### src/rtl/fb_copy_writer_pkg.sv
// Shared definitions for the framebuffer copy writer.
//   - Default widths, taken from the ADDR_SIZE / REG_SIZE defines used by
//     the rest of the system when they exist.
//   - FSM state encoding for the frame-copy controller.
`ifndef ADDR_SIZE
`define ADDR_SIZE 12
`endif
`ifndef REG_SIZE
`define REG_SIZE 8
`endif

package fb_copy_writer_pkg;

    localparam int ADDR_W_DEF      = `ADDR_SIZE;
    localparam int DATA_W_DEF      = `REG_SIZE;
    localparam int SRAM_ADDR_W_DEF = 20;

    typedef enum logic [1:0] {
        ST_IDLE  = 2'd0,
        ST_COPY  = 2'd1,
        ST_FLUSH = 2'd2,
        ST_DONE  = 2'd3
    } fb_state_e;

endpackage : fb_copy_writer_pkg

### src/rtl/fb_copy_writer_sync_fifo.sv
// Synchronous first-word-fall-through FIFO.
// Ports:
//   clk, reset    system clock, synchronous active-high reset
//   push, din     write an entry (ignored when full)
//   pop           drop the head entry (ignored when empty)
//   dout          head entry, valid whenever empty is low
//   full, empty   occupancy flags
//   level         number of entries held, 0..DEPTH
module sync_fifo #(
    parameter int WIDTH = 8,
    parameter int DEPTH = 16
) (
    input  logic                     clk,
    input  logic                     reset,
    input  logic                     push,
    input  logic                     pop,
    input  logic [WIDTH-1:0]         din,
    output logic [WIDTH-1:0]         dout,
    output logic                     full,
    output logic                     empty,
    output logic [$clog2(DEPTH):0]   level
);

    localparam int PW = $clog2(DEPTH);

    logic [WIDTH-1:0] mem_q [DEPTH];
    // Pointers carry one extra wrap bit so full and empty are distinguishable.
    logic [PW:0] wr_ptr_q, wr_ptr_d;
    logic [PW:0] rd_ptr_q, rd_ptr_d;
    logic        do_push, do_pop;

    assign full    = (wr_ptr_q[PW] != rd_ptr_q[PW]) && (wr_ptr_q[PW-1:0] == rd_ptr_q[PW-1:0]);
    assign empty   = (wr_ptr_q == rd_ptr_q);
    assign level   = wr_ptr_q - rd_ptr_q;
    assign dout    = mem_q[rd_ptr_q[PW-1:0]];
    assign do_push = push && !full;
    assign do_pop  = pop && !empty;

    always_comb begin
        wr_ptr_d = wr_ptr_q + (PW+1)'(do_push);
        rd_ptr_d = rd_ptr_q + (PW+1)'(do_pop);
    end

    // NOTE: sequential state uses non-blocking assignments so every flop
    // samples the pre-edge values regardless of process ordering.
    always_ff @(posedge clk) begin
        if (reset) begin
            wr_ptr_q <= '0;
            rd_ptr_q <= '0;
        end else begin
            wr_ptr_q <= wr_ptr_d;
            rd_ptr_q <= rd_ptr_d;
        end
    end

    // NOTE: the storage array has no reset; the pointers alone define which
    // entries are valid, and leaving it unreset lets it map onto plain RAM.
    always_ff @(posedge clk) begin
        if (do_push) begin
            mem_q[wr_ptr_q[PW-1:0]] <= din;
        end
    end

endmodule : sync_fifo

### src/rtl/fb_copy_writer.sv
// Framebuffer copy writer: receives the sh_mem frame-copy stream, buffers the
// pixels, and writes them to the SRAM controller only while blank is high.
// All other cycles are read cycles serving vga_machine.
// Ports:
//   clk, reset                         clock, synchronous active-high reset
//   copy_valid/addr/data/end, ready    copy stream from sh_mem
//   blank                              write window
//   pix_rd_addr, pix_rd_data           vga_machine read port (2-cycle latency)
//   sram_write/read/addr/wdata/rdata   SRAM controller port, one op per cycle
//   frame_done                         pulse after the last pixel is written
//   fifo_level                         current FIFO occupancy
module fb_copy_writer
    import fb_copy_writer_pkg::*;
#(
    parameter int                     ADDR_W      = ADDR_W_DEF,
    parameter int                     DATA_W      = DATA_W_DEF,
    parameter int                     SRAM_ADDR_W = SRAM_ADDR_W_DEF,
    parameter logic [SRAM_ADDR_W-1:0] FB_BASE     = '0,
    parameter int                     FIFO_DEPTH  = 16
) (
    input  logic                          clk,
    input  logic                          reset,
    input  logic                          copy_valid,
    input  logic [ADDR_W-1:0]             copy_addr,
    input  logic [DATA_W-1:0]             copy_data,
    input  logic                          copy_end,
    output logic                          copy_ready,
    input  logic                          blank,
    input  logic [ADDR_W-1:0]             pix_rd_addr,
    output logic [DATA_W-1:0]             pix_rd_data,
    output logic                          sram_write,
    output logic                          sram_read,
    output logic [SRAM_ADDR_W-1:0]        sram_addr,
    output logic [DATA_W-1:0]             sram_wdata,
    input  logic [DATA_W-1:0]             sram_rdata,
    output logic                          frame_done,
    output logic [$clog2(FIFO_DEPTH):0]   fifo_level
);

    fb_state_e state_q, state_d;

    logic                       fifo_full, fifo_empty;
    logic [ADDR_W+DATA_W-1:0]   fifo_dout;
    logic [ADDR_W-1:0]          head_addr;
    logic [DATA_W-1:0]          head_data;
    logic                       push, pop;

    logic                   sram_write_q, sram_write_d;
    logic                   sram_read_q,  sram_read_d;
    logic [SRAM_ADDR_W-1:0] sram_addr_q,  sram_addr_d;
    logic [DATA_W-1:0]      sram_wdata_q, sram_wdata_d;
    // Marks that sram_rdata carries the answer to last cycle's read.
    logic                   rd_pend_q,    rd_pend_d;
    logic [DATA_W-1:0]      pix_rd_data_q, pix_rd_data_d;

    assign copy_ready = !fifo_full && (state_q == ST_IDLE || state_q == ST_COPY);
    assign push       = copy_valid && copy_ready;
    assign pop        = blank && !fifo_empty;
    assign {head_addr, head_data} = fifo_dout;

    sync_fifo #(
        .WIDTH (ADDR_W + DATA_W),
        .DEPTH (FIFO_DEPTH)
    ) u_fifo (
        .clk   (clk),
        .reset (reset),
        .push  (push),
        .pop   (pop),
        .din   ({copy_addr, copy_data}),
        .dout  (fifo_dout),
        .full  (fifo_full),
        .empty (fifo_empty),
        .level (fifo_level)
    );

    // NOTE: every signal written here gets a default first, so no path
    // leaves it unassigned and no latch is inferred.
    always_comb begin
        state_d = state_q;
        case (state_q)
            ST_IDLE: begin
                // A single-pixel frame can start and end in the same cycle.
                if (copy_valid)    state_d = copy_end ? ST_FLUSH : ST_COPY;
                else if (copy_end) state_d = ST_DONE;
            end
            ST_COPY: begin
                if (copy_end) state_d = ST_FLUSH;
            end
            ST_FLUSH: begin
                // Wait until the last popped pixel has left the SRAM port.
                if (fifo_empty && !sram_write_q) state_d = ST_DONE;
            end
            ST_DONE: begin
                state_d = ST_IDLE;
            end
            default: state_d = ST_IDLE;
        endcase
    end

    always_comb begin
        sram_write_d  = pop;
        sram_read_d   = !pop;
        sram_wdata_d  = pop ? head_data : sram_wdata_q;
        // Sum is taken at SRAM_ADDR_W bits, so it wraps past the top.
        sram_addr_d   = FB_BASE + (pop ? SRAM_ADDR_W'(head_addr) : SRAM_ADDR_W'(pix_rd_addr));
        rd_pend_d     = sram_read_q;
        pix_rd_data_d = rd_pend_q ? sram_rdata : pix_rd_data_q;
    end

    always_ff @(posedge clk) begin
        if (reset) begin
            state_q       <= ST_IDLE;
            sram_write_q  <= 1'b0;
            sram_read_q   <= 1'b1;
            sram_addr_q   <= '0;
            sram_wdata_q  <= '0;
            rd_pend_q     <= 1'b0;
            pix_rd_data_q <= '0;
        end else begin
            state_q       <= state_d;
            sram_write_q  <= sram_write_d;
            sram_read_q   <= sram_read_d;
            sram_addr_q   <= sram_addr_d;
            sram_wdata_q  <= sram_wdata_d;
            rd_pend_q     <= rd_pend_d;
            pix_rd_data_q <= pix_rd_data_d;
        end
    end

    assign sram_write  = sram_write_q;
    assign sram_read   = sram_read_q;
    assign sram_addr   = sram_addr_q;
    assign sram_wdata  = sram_wdata_q;
    assign pix_rd_data = pix_rd_data_q;
    assign frame_done  = (state_q == ST_DONE);

endmodule : fb_copy_writer

### config.mk
export PLATFORM = asap7
export DESIGN_NAME = fb_copy_writer
export DESIGN_NICKNAME = d
export VERILOG_FILES = /design/src/rtl/fb_copy_writer_pkg.sv /design/src/rtl/fb_copy_writer_sync_fifo.sv /design/src/rtl/fb_copy_writer.sv
export SDC_FILE = /design/constraint.sdc
export NUM_CORES = 1
export LEC_CHECK = 0
export BUFFER_PORTS_ARGS = -buffer_cell BUFx3_ASAP7_75t_R
export CAP_MARGIN = 25
export CORE_MARGIN = 2
export CORE_UTILIZATION = 50
export CORNER = BC
export DETAILED_ROUTE_END_ITERATION = 10
export HOLD_SLACK_MARGIN = 8.0
export PLACE_DENSITY = 0.68
export SETUP_SLACK_MARGIN = 50.0
export SYNTH_ARGS = -nofsm -noshare
export SYNTH_HDL_FRONTEND = slang
export SYNTH_HIERARCHICAL = 1
export SYNTH_MINIMUM_KEEP_SIZE = 0
export SYNTH_SLANG_ARGS = --single-unit
### constraint.sdc
# times in ps, capacitances in fF
create_clock -name clk -period 420 [get_ports clk]
set_input_delay 42 -clock clk [delete_from_list [all_inputs] [get_ports clk]]
set_output_delay 42 -clock clk [all_outputs]
set_load 1 [all_outputs]
==> impl_metrics.ini, run 1 <==
[status]
outcome = complete, no violations

[synth]
async_reset_ff_share_pct = 0
synthesis.area_sq_um = 242
ys_ff_latch = 363
synth-seq-area-share_pct = 43.8
synthTopCellsByCount = 363 x DFFHQNx1, 321 x AO21x1, 246 x NOR2x1
yosys_warnings = 33
ys.flop_type = DFFHQNx1
synth_top_area_share_pct = 43.8
synth_area_per_cell_sq_um = 0.127
netlist_instances = 1905
synth_cell_types = 33
synth_top_cell_by_area = DFFHQNx1
yosys-top-cells-area = DFFHQNx1 44%, AO21x1 12%, NOR2x1 8.9%
yosysMostFrequentCell = DFFHQNx1

[global_routing]
grt_use_m4_pct = 1.59
track_usage_pct = 9.17
grtUsagem3_pct = 19.5
grt_max_degree = 97
grt_pass1_vias = 14600
grt_pass1_wl_um = 7990
m2_usage_pct = 21.3
top_usage_layer = M2
grt.overflow.total = 0

[setup_path]
timing.rr.end = u_fifo/mem_q[0][3]
path_buf_inv = 4
critical_path.max_stage_delay_ps = 55
crit_path_start_kind = register
rrSetupSlack_ps = 61
required_ps = 478
critical_path_class = register to register
critPathLaunch = u_fifo/rd_ptr_q[0]
endpoint = u_fifo/mem_q[0][3]
crit_path_end_kind = register
path_depth = 11
crit_arrival_ps = 417
crit_fanout = 26
rr_startpoint = u_fifo/rd_ptr_q[0]
crit_slowest_cell = OR5x2
cp_top_family = simple AND/OR/NAND/NOR gates
r2r_cells = 11
cp_cell_sequence = BUFx3 > XOR2x1 > OR5x2 > INVx1 > INVx1 > AND3x1 > AND3x1 > AND3x2 > BUFx6f > NOR2x1 > AO21x1

[timing]
final_max_slew_viol_count = 0
setup_tns_ps = 0
fin_crit_ps = 359
fin_ws_ps = 60.8
clock_skew_ps = 7.38
worst_pin_slew_ps = 168
hold_viol_final = 0
slew_headroom_pct = 47.4
fmax_ghz = 2.78
rsz0062_at_grt = false
min_period_over_period_pct = 85.5
setup_violations = 0

[power_and_ir_drop]
intPower_mw = 2.51
leakage_nw = 173
p_per_area_nw_per_um2 = 13200
clkPwrFrac_pct = 27.6
vdd_ir_drop_max_mv = 7.16
p_switching_mw = 0.887
comb_power_share_pct = 21.0
swShare_pct = 26.1
seq_power_share_pct = 51.5

[layout]
areaGrowthSynthToFinish_pct = 6.68
antenna_cells = 0
layout.area.seq_sq_um = 106
nets = 2011
nFillCells = 2356
drive_gt1_share_pct = 24.6
multi_input_area_sq_um = 115
stdcell_count = 2136

[die]
die_y_um = 26.0
core_sq_um = 474
rows = 80
die-width_um = 26.0
initial_core_util_pct = 51.0
ios = 90
die-area_sq_um = 675

[routing]
drt_iter0_drc = 401
drcViolationCount = 0
ant_nets = 0
wl_per_cell_um = 2.50
totalWireLength_um = 5350
via_per_inst = 7.71
vias = 16500
firstDrtPassIters = 4

[placement]
hpwl_um = 3180
dp.cells = 2004
place_worst_setup_slack_ps = 73.0
place_congestion = 0.574
port_buffers = 81

[clock_tree]
cts_tree = done
clkLatencyLatePin_ps = 69
cts_max_level = 1
cts_max_path_buffers = 3
path_clk_slew_ps = 14
clock-sinks = 363
numCtsBuffers = 19
clockRootBuffer = BUFx8

[hold_path]
holdCritPathClass = input pin to register

[job]
cap_violations = 0
[placed cells by master, fill, tap and decap left out, types with 4 or more instances in the layout]
cell type / instances
TIELOx1: 8
BUFx6f: 7
AND3x1: 99
BUFx2: 100
AND5x1: 4
XOR2x2: 4
XNOR2x2: 8
DFFHQNx1: 361
BUFx16f: 18
AND2x2: 20
NOR2x1: 246
OR3x1: 9
NAND2x1: 233
BUFx12: 4
AO32x1: 20
INVx1: 146
AO33x2: 20
OA21x2: 66
OA211x2: 96
AND4x1: 10
AO21x1: 321
BUFx3: 103
OR4x1: 20
AO21x2: 20
[state kept, by name, indices dropped and copies added (netlist names)]
register         flops
pix_rd_data          8
rd_pend_q            1
sram_addr           12
sram_read            1
sram_wdata           8
sram_write           1
state_q              2
u_fifo/mem_q       320
u_fifo/rd_ptr_q      5
u_fifo/wr_ptr_q      5
[kinds of logic (layout without fill, tap and decap cells)]
family | after synthesis | count (layout) | share of synthesized area, %
AOI/OAI and AO/OA | 548 | 548 | 22.4
adders and majority gates | 3 | 3 | 0.254
other | 1 | 8 | 0.0181
DFF | 363 | 363 | 43.8
buffers and inverters | 327 | 391 | 8.75
xor gates and xnor gates | 13 | 13 | 0.869
and+or+nand+nor | 650 | 650 | 23.9
[how the worst min path moves through the flow]
stage / startpoint / to / slack, ps / cells after the start
after floorplan: sram_read / rd_pend_q / 36 / 1
after global placement: sram_read / rd_pend_q / 37 / 1
after detailed placement: sram_read / rd_pend_q / 37 / 1
after CTS: copy_addr[9] / u_fifo/mem_q[9][17] / 9 / 3
after global routing: copy_addr[7] / u_fifo/mem_q[9][15] / 8 / 3
final: copy_addr[9] / u_fifo/mem_q[9][17] / 12 / 3
[what timing repair did]
| action | in CTS | in global routing |
|---|---|---|
| gates resized for setup | 5 | 2 |
| pin swaps | 1 | 1 |
| hold endpoints to repair | 340 | 5 |
| hold buffers | 91 | 3 |
| gates cloned | 1 | 1 |
| setup buffers | 1 | 1 |
| setup endpoints to repair | 3 | 2 |
[final cells by class]
type,count,area share (%)
Clock buffer,32,2.86
Clock inverter,2,0.0849
Inverter,150,2.58
Multi-Input combinational cell,1214,44.5
Sequential cell,363,41.1
Tap cell,160,1.81
Tie cell,8,0.136
Timing Repair Buffer,207,6.97
[stage by stage]
step	area, sq um	utilization (%)	hold WS (ps)	power (mW)
final	258	54.4	12.0	3.39
after global routing	258	54.4	8.41	3.47
after CTS	257	54.3	9.06	3.40
after detailed placement	242	51.1	36.8	2.47
after global placement	242	51.1	36.9	2.47
after floorplan	242	-	35.6	2.37
[routing by layer]
| metal | up-vias | share of wire, % | wire length (um) |
|---|---|---|---|
| M7 | - | 0.17 | 9 |
| M6 | 4 | 0 | 0 |
| M5 | 4 | 3.0 | 162 |
| M4 | 126 | 7.9 | 420 |
| M3 | 818 | 50 | 2670 |
| M2 | 9078 | 39 | 2090 |
| M1 | 6438 | - | - |
[worst reg2reg max path, delay by kind of cell (launching register included)]
kind / cells / stage delay (ps)
AND/OR/NAND/NOR: 5 / 186
buffers and inverters: 4 / 74
flip-flops: 1 / 55
XOR/XNOR: 1 / 21
AO/OA/AOI/OAI: 1 / 13
[power by group through the flow]
stage	Clock [mW]	Sequential (mW)	Combinational, mW
after floorplan	0	1.78	0.592
after global placement	0	1.79	0.673
after detailed placement	0	1.79	0.678
after CTS	0.942	1.75	0.707
after global routing	0.978	1.75	0.742
final	0.935	1.75	0.712
No activity file was read; power rests on OpenSTA's default activity.
==> run 2, diff against run 1 <==
REMOVE_ABC_BUFFERS = 1   (was default)
==> impl_metrics.ini, run 2 (synthesis results as in run 1) <==
[layout]
final_common_cell = DFFHQNx1
areaGrowthSynthToFinish_pct = 6.77
fin_area_sq_um = 258
final_cell_mix = 361 x DFFHQNx1, 321 x AO21x1, 246 x NOR2x1
antenna_cells = 0
nFillCells = 2366
nets = 2015
largest_reg_flops = 320
drive_gt1_share_pct = 24.8

[job]
cap_violations = 0

[routing]
drcViolationCount = 0
firstDrtPassIters = 4
vias = 16500
totalWireLength_um = 5570
wl_m3_um = 2660
wl_m4_um = 547
via_per_inst = 7.73
ant_nets = 0
drt_iter0_drc = 414
wl_per_cell_um = 2.60
wirelength_m2_um = 2290

[die]
die_y_um = 26.0
die-area_sq_um = 675
rows = 80
core_sq_um = 474
ios = 90
initial_core_util_pct = 51.0
die-width_um = 26.0

[global_routing]
m2_usage_pct = 23.9
top_usage_layer = M2
grt_use_m4_pct = 1.91
grtUsagem3_pct = 19.5
grt.overflow.total = 0
track_usage_pct = 9.55
grt_max_degree = 100
grt_pass1_wl_um = 8310
grt_pass1_vias = 14600

[timing]
hold_viol_final = 0
rsz0062_at_grt = false
final_max_slew_viol_count = 0
slew_headroom_pct = 24.7
setup_tns_ps = 0
setup_violations = 0
worst_pin_slew_ps = 241
fmax_ghz = 2.72
clock_skew_ps = 8.13
whs_ps = 9.67
fin_crit_ps = 368
min_period_over_period_pct = 87.6

[clock_tree]
clock-sinks = 363
path_clk_slew_ps = 18
cts_tree = done
cts_max_level = 1
numCtsBuffers = 20
clkLatencyLatePin_ps = 70
cts_max_path_buffers = 3
clockRootBuffer = BUFx8

[placement]
place_congestion = 0.563
hpwl_um = 3430
port_buffers = 81
placed_cell_area_sq_um = 243

[power_and_ir_drop]
vdd_ir_drop_max_mv = 7.07
p_per_area_nw_per_um2 = 13200
leakage_nw = 173

[setup_path]
crit_arrival_ps = 425
critical_path_class = register to register
rrSetupSlack_ps = 52
crit_fanout = 99
crit_path_end_kind = register
crit_path_start_kind = register
required_ps = 477

[hold_path]
holdCritPathClass = input pin to register

[status]
outcome = complete, no violations
-- run 2: changes by cell type in the layout (fill, tap and decap cells not counted), moves of 2 or more --
cell    delta
BUFx12     -3
BUFx3      +6
BUFx6f     +7
BUFx2      -8
INVx2      +2
-- run 2: layout make-up --
| cell class | instances | area (sq um) | area share, % |
|---|---|---|---|
| multi-input cells | 1214 | 115 | 44.4 |
| clock buffers | 31 | 7.36 | 2.85 |
| repair buffers | 210 | 17.9 | 6.95 |
| tie cells | 8 | 0.350 | 0.136 |
| well taps | 160 | 4.67 | 1.81 |
| flip-flops and latches | 363 | 106 | 41.1 |
| inverters | 150 | 6.63 | 2.57 |
| clock inverters | 3 | 0.525 | 0.204 |
-- run 2: critical path, stage by stage, from the launching register on --
cell and delay (ps):
DFFHQNx3 51, BUFx3 26, XOR2x1 24, OR5x2 41
BUFx6f 25, NAND2x1 81, BUFx3 33, AO21x1 18
-- run 2: path summary, 6_finish.rpt --
kind	start	end	cells past startpoint
hold reg to reg	sram_read	rd_pend_q	1
setup / recovery	u_fifo/rd_ptr_q[0]	u_fifo/mem_q[14][17]	7
hold / removal	copy_data[4]	u_fifo/mem_q[0][4]	3
setup reg to reg	u_fifo/rd_ptr_q[0]	u_fifo/mem_q[14][17]	7
-- run 2: routing by layer --
metal | vias up | part of all wire [%]
M6 | 0 | 0
M5 | 0 | 1.2
M7 | - | 0
M4 | 61 | 9.8
M2 | 9051 | 41
M1 | 6445 | -
M3 | 967 | 48
-- run 2: repair_timing --
| item | CTS | global route |
|---|---|---|
| setup buffers | 2 | 0 |
| hold buffers | 78 | 9 |
| endpoints found under the setup margin | 2 | 2 |
| endpoints found under the hold margin | 332 | 9 |
| gates resized for setup | 0 | 1 |
-- run 2: power breakdown --
group          internal [mW]  switching [mW]  total, mW
clock                  0.485           0.462      0.947
sequential              1.60           0.145       1.75
combinational          0.413           0.289      0.702
total                   2.50           0.896       3.40
-- run 2: per-stage QoR --
stage	cells	total power [mW]	setup slack [ps]	utilization, %
floorplan	1735	2.36	-523	-
global placement	2016	2.47	73.8	51.4
detailed placement	2016	2.47	70.4	51.4
CTS	2130	3.40	54.0	54.3
global route	2139	3.47	56.4	54.5
finish	2139	3.40	52.0	54.5
